**src/rtl/crc16_pkg.sv**
```systemverilog
`default_nettype none
// ============================================================================
//  Module   : crc16_pkg
//  Purpose  : Shared constants and types for the CRC-16 framer: generator
//             polynomial, default seed, FSM state encoding and the bit
//             positions of the fields inside the trailer word.
//  Ports    : none (package)
//  Revision : 1.0 - initial release
// ============================================================================
package crc16_pkg;

  // CRC-16, non-reflected, x^16 + x^12 + x^5 + 1
  localparam logic [15:0] CRC_POLY         = 16'h1021;
  localparam logic [15:0] CRC_INIT_DEFAULT = 16'hFFFF;

  // Trailer word layout; bits above TRL_LEN_MSB are always zero
  localparam int TRL_CRC_LSB = 0;
  localparam int TRL_CRC_MSB = 15;
  localparam int TRL_LEN_LSB = 16;
  localparam int TRL_LEN_MSB = 31;

  typedef enum logic [1:0] {
    ST_IDLE    = 2'd0,   // no packet open
    ST_PASS    = 2'd1,   // packet open, payload flowing
    ST_TRAILER = 2'd2    // last payload word taken, trailer not yet issued
  } state_t;

endpackage
`default_nettype wire

```
**src/rtl/crc16_upd64.sv**
```systemverilog
`default_nettype none
// ============================================================================
//  Module   : crc16_upd64
//  Purpose  : Combinational CRC-16 (poly 0x1021, non-reflected) advanced over
//             one 64-bit word, bit 63 first.
//  Ports    : crc_in  [15:0] - CRC before this word
//             data    [63:0] - word to absorb
//             crc_out [15:0] - CRC after this word
//  Revision : 1.0 - initial release
// ============================================================================
module crc16_upd64
  import crc16_pkg::*;
(
  input  logic [15:0] crc_in,
  input  logic [63:0] data,
  output logic [15:0] crc_out
);

  logic [15:0] w_acc;

  // Unrolled serial LFSR; synthesis flattens this into the XOR network.
  always_comb begin
    w_acc = crc_in;
    for (int i = 63; i >= 0; i--) begin
      if (w_acc[15] ^ data[i]) begin
        w_acc = {w_acc[14:0], 1'b0} ^ CRC_POLY;
      end else begin
        w_acc = {w_acc[14:0], 1'b0};
      end
    end
    crc_out = w_acc;
  end

endmodule
`default_nettype wire

```
**src/rtl/crc16_framer.sv**
```systemverilog
`default_nettype none
// ============================================================================
//  Module   : crc16_framer
//  Purpose  : Passes a valid/ready stream of 64-bit payload words through a
//             single output register and appends one trailer word per packet
//             holding the CRC-16 of the payload. Defining macro
//             CRC16_FRAMER_LEN_EN adds a saturating word count to the trailer.
//  Ports    : clk, rst (sync, active-high)
//             in_valid / in_ready / in_data / in_last   - upstream
//             out_valid / out_ready / out_data / out_last - downstream
//             out_last marks the trailer word only.
//  Revision : 1.0 - initial release
// ============================================================================
module crc16_framer
  import crc16_pkg::*;
#(
  parameter int          DATA_W   = 64,
  parameter logic [15:0] CRC_INIT = CRC_INIT_DEFAULT
) (
  input  logic              clk,
  input  logic              rst,
  input  logic              in_valid,
  output logic              in_ready,
  input  logic [DATA_W-1:0] in_data,
  input  logic              in_last,
  output logic              out_valid,
  input  logic              out_ready,
  output logic [DATA_W-1:0] out_data,
  output logic              out_last
);

  state_t            r_state;
  state_t            w_state_nxt;
  logic              r_out_valid;
  logic [DATA_W-1:0] r_out_data;
  logic              r_out_last;
  logic [15:0]       r_crc;
  logic [15:0]       w_crc_seed;
  logic [15:0]       w_crc_nxt;
  logic              w_slot_free;
  logic              w_in_ready;
  logic              w_accept;
  logic              w_load_trl;
  logic [DATA_W-1:0] w_trailer;

  // The output register can take a new word when empty or draining now.
  assign w_slot_free = !r_out_valid || out_ready;
  assign w_in_ready  = (r_state != ST_TRAILER) && w_slot_free && !rst;
  assign w_accept    = in_valid && w_in_ready;

  // First word of a packet is absorbed from the seed, not the stale CRC.
  assign w_crc_seed = (r_state == ST_IDLE) ? CRC_INIT : r_crc;

  crc16_upd64 u_upd (
    .crc_in  (w_crc_seed),
    .data    (in_data),
    .crc_out (w_crc_nxt)
  );

`ifdef CRC16_FRAMER_LEN_EN
  logic [15:0] r_cnt;

  always_ff @(posedge clk) begin
    if (rst) begin
      r_cnt <= '0;
    end else if (w_accept) begin
      if (r_state == ST_IDLE) begin
        r_cnt <= 16'd1;
      end else if (r_cnt != 16'hFFFF) begin
        r_cnt <= r_cnt + 16'd1;
      end
    end else if (w_load_trl) begin
      r_cnt <= '0;
    end
  end
`endif

  always_comb begin
    w_trailer = '0;
    w_trailer[TRL_CRC_MSB:TRL_CRC_LSB] = r_crc;
`ifdef CRC16_FRAMER_LEN_EN
    w_trailer[TRL_LEN_MSB:TRL_LEN_LSB] = r_cnt;
`endif
  end

  // Next-state logic. The trailer leaves TRAILER as soon as it is loaded into
  // the output register, so the input is stalled for exactly one cycle.
  always_comb begin
    w_state_nxt = r_state;
    w_load_trl  = 1'b0;
    case (r_state)
      ST_IDLE, ST_PASS: begin
        if (w_accept) begin
          w_state_nxt = in_last ? ST_TRAILER : ST_PASS;
        end
      end
      ST_TRAILER: begin
        if (w_slot_free) begin
          w_load_trl  = 1'b1;
          w_state_nxt = ST_IDLE;
        end
      end
      default: begin
        w_state_nxt = ST_IDLE;
      end
    endcase
  end

  always_ff @(posedge clk) begin
    if (rst) begin
      r_state <= ST_IDLE;
    end else begin
      r_state <= w_state_nxt;
    end
  end

  always_ff @(posedge clk) begin
    if (rst) begin
      r_out_valid <= 1'b0;
      r_out_data  <= '0;
      r_out_last  <= 1'b0;
      r_crc       <= CRC_INIT;
    end else if (w_accept) begin
      r_out_valid <= 1'b1;
      r_out_data  <= in_data;
      r_out_last  <= 1'b0;
      r_crc       <= w_crc_nxt;
    end else if (w_load_trl) begin
      r_out_valid <= 1'b1;
      r_out_data  <= w_trailer;
      r_out_last  <= 1'b1;
      r_crc       <= CRC_INIT;
    end else if (out_ready) begin
      r_out_valid <= 1'b0;
    end
  end

  assign in_ready  = w_in_ready;
  assign out_valid = r_out_valid;
  assign out_data  = r_out_data;
  assign out_last  = r_out_last;

endmodule
`default_nettype wire

```
**config.mk**
```make
export PLATFORM = asap7
export DESIGN_NAME = crc16_framer
export DESIGN_NICKNAME = d
export VERILOG_FILES = /design/src/rtl/crc16_pkg.sv /design/src/rtl/crc16_upd64.sv /design/src/rtl/crc16_framer.sv
export SDC_FILE = /design/constraint.sdc
export NUM_CORES = 1
export LEC_CHECK = 0
export BUFFER_PORTS_ARGS = -buffer_cell BUFx4_ASAP7_75t_R
export CAP_MARGIN = 20
export CORE_ASPECT_RATIO = 2
export CORE_MARGIN = 1
export CORE_UTILIZATION = 55
export CORNER = TC
export CTS_BUF_LIST = BUFx8_ASAP7_75t_R
export DETAILED_ROUTE_END_ITERATION = 7
export PLACE_DENSITY_LB_ADDON = 0.2
export SYNTH_ARGS = -nofsm -noshare
export SYNTH_HDL_FRONTEND = slang
export SYNTH_SLANG_ARGS = --single-unit
```
**constraint.sdc**
```tcl
# times in ps, capacitances in fF
create_clock -name clk -period 1798 [get_ports clk]
set_input_delay 359.6 -clock clk [delete_from_list [all_inputs] [get_ports clk]]
set_output_delay 359.6 -clock clk [all_outputs]
set_load 1 [all_outputs]
```
==> results of run 1 <==
## routing by layer
layer  global-route usage, %  routed length [µm]  vias up
M1                         -                   -     2608
M2                      19.5                 693     3592
M3                      27.3                1260      344
M4                      2.31                 127       87
M5                      4.34                 107        0
M6                         0                   0        0
M7                         0                   0        -
## registers in the layout, indices dropped and copies added (netlist names)
name	cells
r_state	2
out_valid	1
out_data	64
r_crc	16
out_last	1
## cell usage after synthesis (4+ instances only)
cell type  count  share of area, %
OA211x2        8              0.96
AND3x1        14               1.3
AO21x1        20               1.8
AND2x2        16               1.4
XOR2x2        50               8.2
XNOR2x1       26               4.7
DFFHQNx1      84                25
OA21x2        38               4.0
XNOR2x2      121                20
OR4x1          5              0.52
AO32x1        18               2.1
BUFx2         36               2.7
INVx1         86               3.9
OR3x1         68               6.1
NOR2x1        23               2.1
NAND2x1       62               5.6
AO211x2        4              0.96
AOI21x1       48               5.7
## critical path: stages
cell     delay [ps]
BUFx4            26
XOR2x2           37
AO21x1           33
OA211x2          50
OA211x2          35
OR4x1            44
OA21x2           24
OR5x1            46
AND4x2           27
XNOR2x1          31
XNOR2x1          35
XNOR2x1          34
XOR2x2           45
XNOR2x1          32
XNOR2x1          37
XNOR2x1          38
XNOR2x2          43
AO32x1           33
NAND2x1          11
## through the flow
stage	setup WS, ps	instance area [µm²]
3_5_place_dp	753	113
5_1_grt	797	115
6_report	808	115
3_3_place_gp	758	113
2_1_floorplan	810	97.7
4_1_cts	816	115
## logic make-up after synthesis
kind of cell           count (synthesis)
flip-flops                            84
AO/OA/AOI/OAI                        140
XOR/XNOR                             200
buffers and inverters                126
AND/OR/NAND/NOR                      200
## final timing paths
check | startpoint | to | slack, ps | cells past startpoint
max | in_data[61] | r_crc[10] | 808 | 19
min | out_data[43] | out_data[43] | 65 | 2
max reg2reg | r_state[0] | r_crc[8] | 1002 | 18
min reg2reg | out_data[43] | out_data[43] | 65 | 2
## placed cells by master (no fill, tap or decap), types with 2 or more instances in the layout
cell and count:
AO221x1 3, DFFHQNx1 84, OA211x2 8, NOR2x1 23, BUFx8 11, OR4x1 5, OR3x1 68, AO211x2 4
AOI21x1 48, AND4x1 3, OA21x2 38, BUFx3 3, NAND2x1 62, INVx1 86, XNOR2x2 121, BUFx4 135
XOR2x2 50, AND3x1 14, INVx3 2, XNOR2x1 26, AO21x1 20, NAND3x1 3, OR5x1 2, XOR2x1 3
AND2x2 16, AO32x1 18
## area by class of cell
cell class	count	area [µm²]
inverter	86	3.76
tap	138	4.02
fill	968	60.1
clock buffer	11	1.92
timing repair buffer	139	14.2
clock inverter	4	0.292
multi-input combinational	540	66.2
sequential	84	24.5
==> impl_metrics.yaml, run 1 <==
run:
  drv_cap: 0
logic_synthesis:
  synthSimpleGateAreaFrac_pct: 18.4
  ys_seq_area_share_pct: 25.1
  syn_avg_cell_area_um2: 0.130
  synthFlopType: "DFFHQNx1"
  synth_compound_area_share_pct: 16.1
  synth_comb_area_leader: "XOR/XNOR gates"
  ys_types: 31
  ys_warn_count: 1
  netlist_instances: 750
  synthArstFlopShare_pct: 0
  synth_fa_ha_area_share_pct: 0
  syn_nets: 819
  synth_area_um2: 97.7
  synth-seq-cells: 84
  synth_xor_area_share_pct: 33.3
place:
  placedCellCount: 987
  dp.final_hpwl_mm: 1.77
  globalplace.congestion: 0.599
  port_buffers: 135
die:
  die_w_um: 11.4
  initial_core_util_pct: 55.8
  rows: 69
  core_region_area_um2: 175
  io_pins: 136
  die-area_um2: 238
  die_y_um: 20.8
sta:
  slew_headroom_pct: 30.2
  finalClockSkew_ps: 3.33
  tightest_slew_ps: 223
  setup_tns_ps: 0
  period_needed_ps: 990
  timing.hold.ws_ps: 65.4
  setup_viol: 0
  final-max-slew-violation-count: 0
  fin_crit_sh_pct: 55.1
  rsz0062_at_grt: "no"
  hold_violations: 0
  max_freq_mhz: 1010
drt:
  drc_errors: 0
  routedWlPerCell_um: 2.19
  detail-route-antenna-nets: 0
  dr.pass1.iters: 3
  drt_first_iter_violations: 175
  viasPerCell: 6.62
  wirelength_mm: 2.19
  vias: 6631
global_routing:
  first_global_vias: 6588
  grt_pass1_wl_mm: 3.35
  grtUsageTotal_pct: 11.2
  grt_max_degree: 87
  grt-ovfl-total: 0
clock_tree:
  cts.repair.resized: 0
  tritoncts: "done"
  ctsHoldBuffers: 0
  clk_latency_ps: 56
  cts.path.max_buffers: 2
  cts_setup_buffers: 0
  path_clk_slew_ps: 16
  root_buffer: "BUFx8"
  clkSinkCount: 84
  cts-buffers-inserted: 9
  htreeDepth: 3
setup_path:
  crit_type: "in2reg"
  required_ps: 1835
  worstPathMaxFanout: 7
  cp-end-kind: "flop"
  critPathLaunchType: "input port"
  arrival_ps: 1027
layout:
  antenna_cells: 0
  finalNetCount: 929
  post-route-util_pct: 65.7
  instances_no_fill: 1002
  drive_above_1_share_pct: 45.7
  syn_to_final_growth_pct: 17.6
status:
  status: "completed"
min_path:
  worstHoldPathType: "reg2reg"
Power of run 1 is not shown: default switching activity piles up to over one toggle a cycle in this logic, so the estimate is an artifact.
==> run 2: changes to the inputs <==
==> constraint.sdc (replaced) <==
# times in ps, capacitances in fF
create_clock -name clk -period 930 [get_ports clk]
set_input_delay 186 -clock clk [delete_from_list [all_inputs] [get_ports clk]]
set_output_delay 186 -clock clk [all_outputs]
set_load 1 [all_outputs]
==> impl_metrics.yaml, run 2 (same netlist as run 1, synthesis figures left out) <==
status:
  status: "completed"
sta:
  rsz0062_at_grt: "no"
  setup_viol: 0
  fin_ws_ps: 109
  max_freq_mhz: 1220
  tightest_slew_ps: 254
  period_needed_ps: 821
  slew_headroom_pct: 20.5
  finalClockSkew_ps: 3.74
  hold_violations: 0
  timing.hold.ws_ps: 65.5
  setup_tns_ps: 0
  fin_crit_sh_pct: 88.3
  final-max-slew-violation-count: 0
drt:
  drc_errors: 0
  dr.pass1.iters: 4
  vias: 6702
  m2Wirelength_um: 683
  viasPerCell: 6.70
  m4_length_um: 131
  detail-route-antenna-nets: 0
  route.m3.wl_mm: 1.27
  routedWlPerCell_um: 2.19
  wirelength_mm: 2.19
  drt_first_iter_violations: 78
global_routing:
  first_global_vias: 6521
  grt_pass1_wl_mm: 3.34
  grt-ovfl-total: 0
  grtUsageTotal_pct: 11.1
  grt_max_degree: 75
min_path:
  worstHoldPathType: "reg2reg"
  min_from: "out_data[21]"
layout:
  antenna_cells: 0
  finalNetCount: 928
  largest_register_ff_count: 64
  syn_to_final_growth_pct: 17.3
  final_cell_mix: "BUFx4 (135), XNOR2x2 (121), INVx1 (86)"
  nFillCells: 942
  drive_above_1_share_pct: 45.6
  instances_no_fill: 1000
  final_common_cell: "BUFx4"
clock_tree:
  tritoncts: "done"
  clkSinkCount: 84
  htreeDepth: 3
  cts.repair.resized: 0
  ctsHoldBuffers: 0
  clk_latency_ps: 56
  cts-buffers-inserted: 9
  cts.path.max_buffers: 2
  root_buffer: "BUFx8"
  path_clk_slew_ps: 16
  cts_setup_buffers: 0
place:
  dp.final_hpwl_mm: 1.78
  port_buffers: 135
  globalplace.congestion: 0.596
  dpl_worst_slack_ps: 55.0
  placedCellCount: 986
die:
  core_region_area_um2: 175
  initial_core_util_pct: 55.8
  die-area_um2: 238
  io_pins: 136
  die_y_um: 20.8
  die_w_um: 11.4
  rows: 69
setup_path:
  crit_type: "in2reg"
  arrival_ps: 859
  critPathLaunchType: "input port"
  cp_common_cell: "XNOR2x1"
  worstPathCellList: "BUFx4 -> XOR2x2 -> AO21x1 -> OA211x2 -> OA211x2 -> OR4x1 -> OA21x2 -> OR5x1 -> AND4x2 -> XNOR2x1 -> XNOR2x1 -> XNOR2x1 -> XOR2x2 -> XNOR2x1 -> XNOR2x1 -> XNOR2x1 -> XNOR2x2 -> AO32x1 -> NAND2x1"
  max_stage_delay_ps: 50
  timing.rr.start: "r_state[0]"
  cpMaxStageDelayCell: "OA211x2"
  crit_path_start: "in_data[61]"
  required_ps: 968
  worstPathMaxFanout: 7
  crit_family: "XOR/XNOR gates"
  path_buf_inv: 1
  cp-end-kind: "flop"
run:
  drv_cap: 0
==> run 2: worst register-to-register path: stages (launching register included) <==
cell and delay, ps:
DFFHQNx1 74, NAND2x2 66, AND2x2 39, XNOR2x2 41, XNOR2x2 36, XNOR2x2 44, XNOR2x1 33, XNOR2x1 37
XNOR2x1 36, XOR2x2 46, XNOR2x1 29, XNOR2x2 46, XNOR2x2 39, XNOR2x2 50, XNOR2x2 40, XNOR2x1 34
XNOR2x1 39, XNOR2x1 30, OA21x2 23
==> run 2: through the flow <==
stage	utilization, %	instance area [µm²]
3_3_place_gp	64.3	113
6_report	65.4	115
4_1_cts	65.4	115
5_1_grt	65.4	115
2_1_floorplan	-	97.7
3_5_place_dp	64.3	113
==> run 2: final cells by class <==
| cell class | count | area, µm² | share of cell area, % |
|---|---|---|---|
| repair buffers | 138 | 14.1 | 12.3 |
| clock buffers | 9 | 1.57 | 1.37 |
| multi-input cells | 540 | 66.2 | 57.8 |
| flip-flops and latches | 84 | 24.5 | 21.4 |
| clock inverters | 5 | 0.365 | 0.318 |
| well taps | 138 | 4.02 | 3.51 |
| inverters | 86 | 3.76 | 3.28 |
==> run 2: worst paths after layout <==
kind / endpoint / slack [ps] / depth (start not counted)
worst max-delay path: r_crc[10] / 109 / 19
worst min register to register: out_data[21] / 65 / 2
worst max register to register: r_crc[7] / 135 / 18
worst min-delay path: out_data[21] / 65 / 2
==> run 2: metal layers <==
| metal | global-route usage [%] | vias up | part of all wire [%] |
|---|---|---|---|
| M6 | 0 | 0 | 0 |
| M4 | 2.61 | 95 | 6.0 |
| M3 | 27.6 | 378 | 58 |
| M1 | - | 2605 | - |
| M5 | 3.85 | 0 | 4.3 |
| M7 | 0 | - | 0 |
| M2 | 18.8 | 3624 | 31 |
Power of run 2 is left out for the same reason.
==> run 3: changes to the inputs <==
==> constraint.sdc (replaced) <==
# times in ps, capacitances in fF
create_clock -name clk -period 870 [get_ports clk]
set_input_delay 174 -clock clk [delete_from_list [all_inputs] [get_ports clk]]
set_output_delay 174 -clock clk [all_outputs]
set_load 1 [all_outputs]
==> impl_metrics.yaml, run 3 (same netlist as run 1, synthesis figures left out) <==
sta:
  finalClockSkew_ps: 3.26
  hold_violations: 0
  max_freq_mhz: 1240
  final-max-slew-violation-count: 0
  tightest_slew_ps: 248
  setup_viol: 0
  slew_headroom_pct: 22.6
  period_needed_ps: 808
  setup_tns_ps: 0
  fin_crit_sh_pct: 92.9
  rsz0062_at_grt: "no"
die:
  die-area_um2: 238
  initial_core_util_pct: 55.8
  io_pins: 136
  rows: 69
  die_y_um: 20.8
  die_w_um: 11.4
  core_region_area_um2: 175
clock_tree:
  cts_setup_buffers: 0
  path_clk_slew_ps: 17
  clk_latency_ps: 55
  cts.repair.resized: 0
  tritoncts: "done"
  clkSinkCount: 84
  cts.path.max_buffers: 2
  htreeDepth: 3
  cts-buffers-inserted: 9
  root_buffer: "BUFx8"
  ctsHoldBuffers: 0
status:
  status: "completed"
layout:
  syn_to_final_growth_pct: 17.3
  largest_register_ff_count: 64
  drive_above_1_share_pct: 45.5
  final_cell_mix: "BUFx4 (135), XNOR2x2 (121), INVx1 (87)"
  antenna_cells: 0
  final_common_cell: "BUFx4"
  finalNetCount: 927
global_routing:
  first_global_vias: 6523
  grt_max_degree: 78
  grt-ovfl-total: 0
  grtUsageTotal_pct: 11.1
  grt_pass1_wl_mm: 3.34
drt:
  drt_first_iter_violations: 129
  drc_errors: 0
  wirelength_mm: 2.19
  detail-route-antenna-nets: 0
  dr.pass1.iters: 3
  viasPerCell: 6.59
  routedWlPerCell_um: 2.19
  vias: 6595
setup_path:
  crit_type: "in2reg"
  arrival_ps: 845
  worstPathMaxFanout: 7
  critPathLaunchType: "input port"
  required_ps: 907
  cp-end-kind: "flop"
min_path:
  worstHoldPathType: "reg2reg"
place:
  dp.final_hpwl_mm: 1.78
  globalplace.congestion: 0.623
  port_buffers: 135
run:
  drv_cap: 0
[run 3: through the flow]
| step | util [%] | instances | instance area [µm²] | hold WS (ps) | worst slack [ps] |
|---|---|---|---|---|---|
| final | 65.5 | 1001 | 115 | 65.6 | 62.0 |
| after global routing | 65.5 | 1001 | 115 | 67.7 | 54.0 |
| after CTS | 65.5 | 1001 | 115 | 65.4 | 69.8 |
| after floorplan | - | 750 | 97.7 | 63.5 | 67.5 |
| after detailed placement | 64.3 | 985 | 113 | 64.9 | 8.30 |
| after global placement | 64.3 | 985 | 113 | 64.8 | 15.0 |
[run 3: area by class of cell]
cell class	count	area [µm²]
flip-flops and latches	84	24.5
inverters	86	3.76
clock buffers	9	1.57
multi-input cells	540	66.2
repair buffers	137	14.0
clock inverters	7	0.525
well taps	138	4.02
fillers	949	60.4
[run 3: per-layer routing]
layer | vias up | routed length (µm) | track usage (%)
M7 | - | 0 | 0
M3 | 357 | 1250 | 26.8
M5 | 0 | 132 | 4.90
M4 | 103 | 130 | 2.48
M2 | 3536 | 679 | 19.1
M6 | 0 | 0 | 0
M1 | 2599 | - | -
[run 3: final timing paths]
check	startpoint	endpoint	slack (ps)	depth (start not counted)
worst min register to register	out_data[55]	out_data[55]	66	2
worst min-delay path	out_data[55]	out_data[55]	66	2
worst max register to register	r_state[0]	r_crc[8]	70	18
worst max-delay path	in_data[61]	r_crc[10]	62	19
[run 3: critical path, stage by stage]
cell,delay (ps)
BUFx4,26
XOR2x2,37
AO21x1,33
OA211x2,50
OA211x2,35
OR4x1,44
OA21x2,24
OR5x1,45
AND4x2,27
XNOR2x1,32
XNOR2x1,35
XNOR2x1,34
XOR2x2,46
XNOR2x1,32
XNOR2x1,37
XNOR2x1,37
XNOR2x2,43
AO32x1,33
NAND2x1,12
Power of run 3 is left out for the same reason.
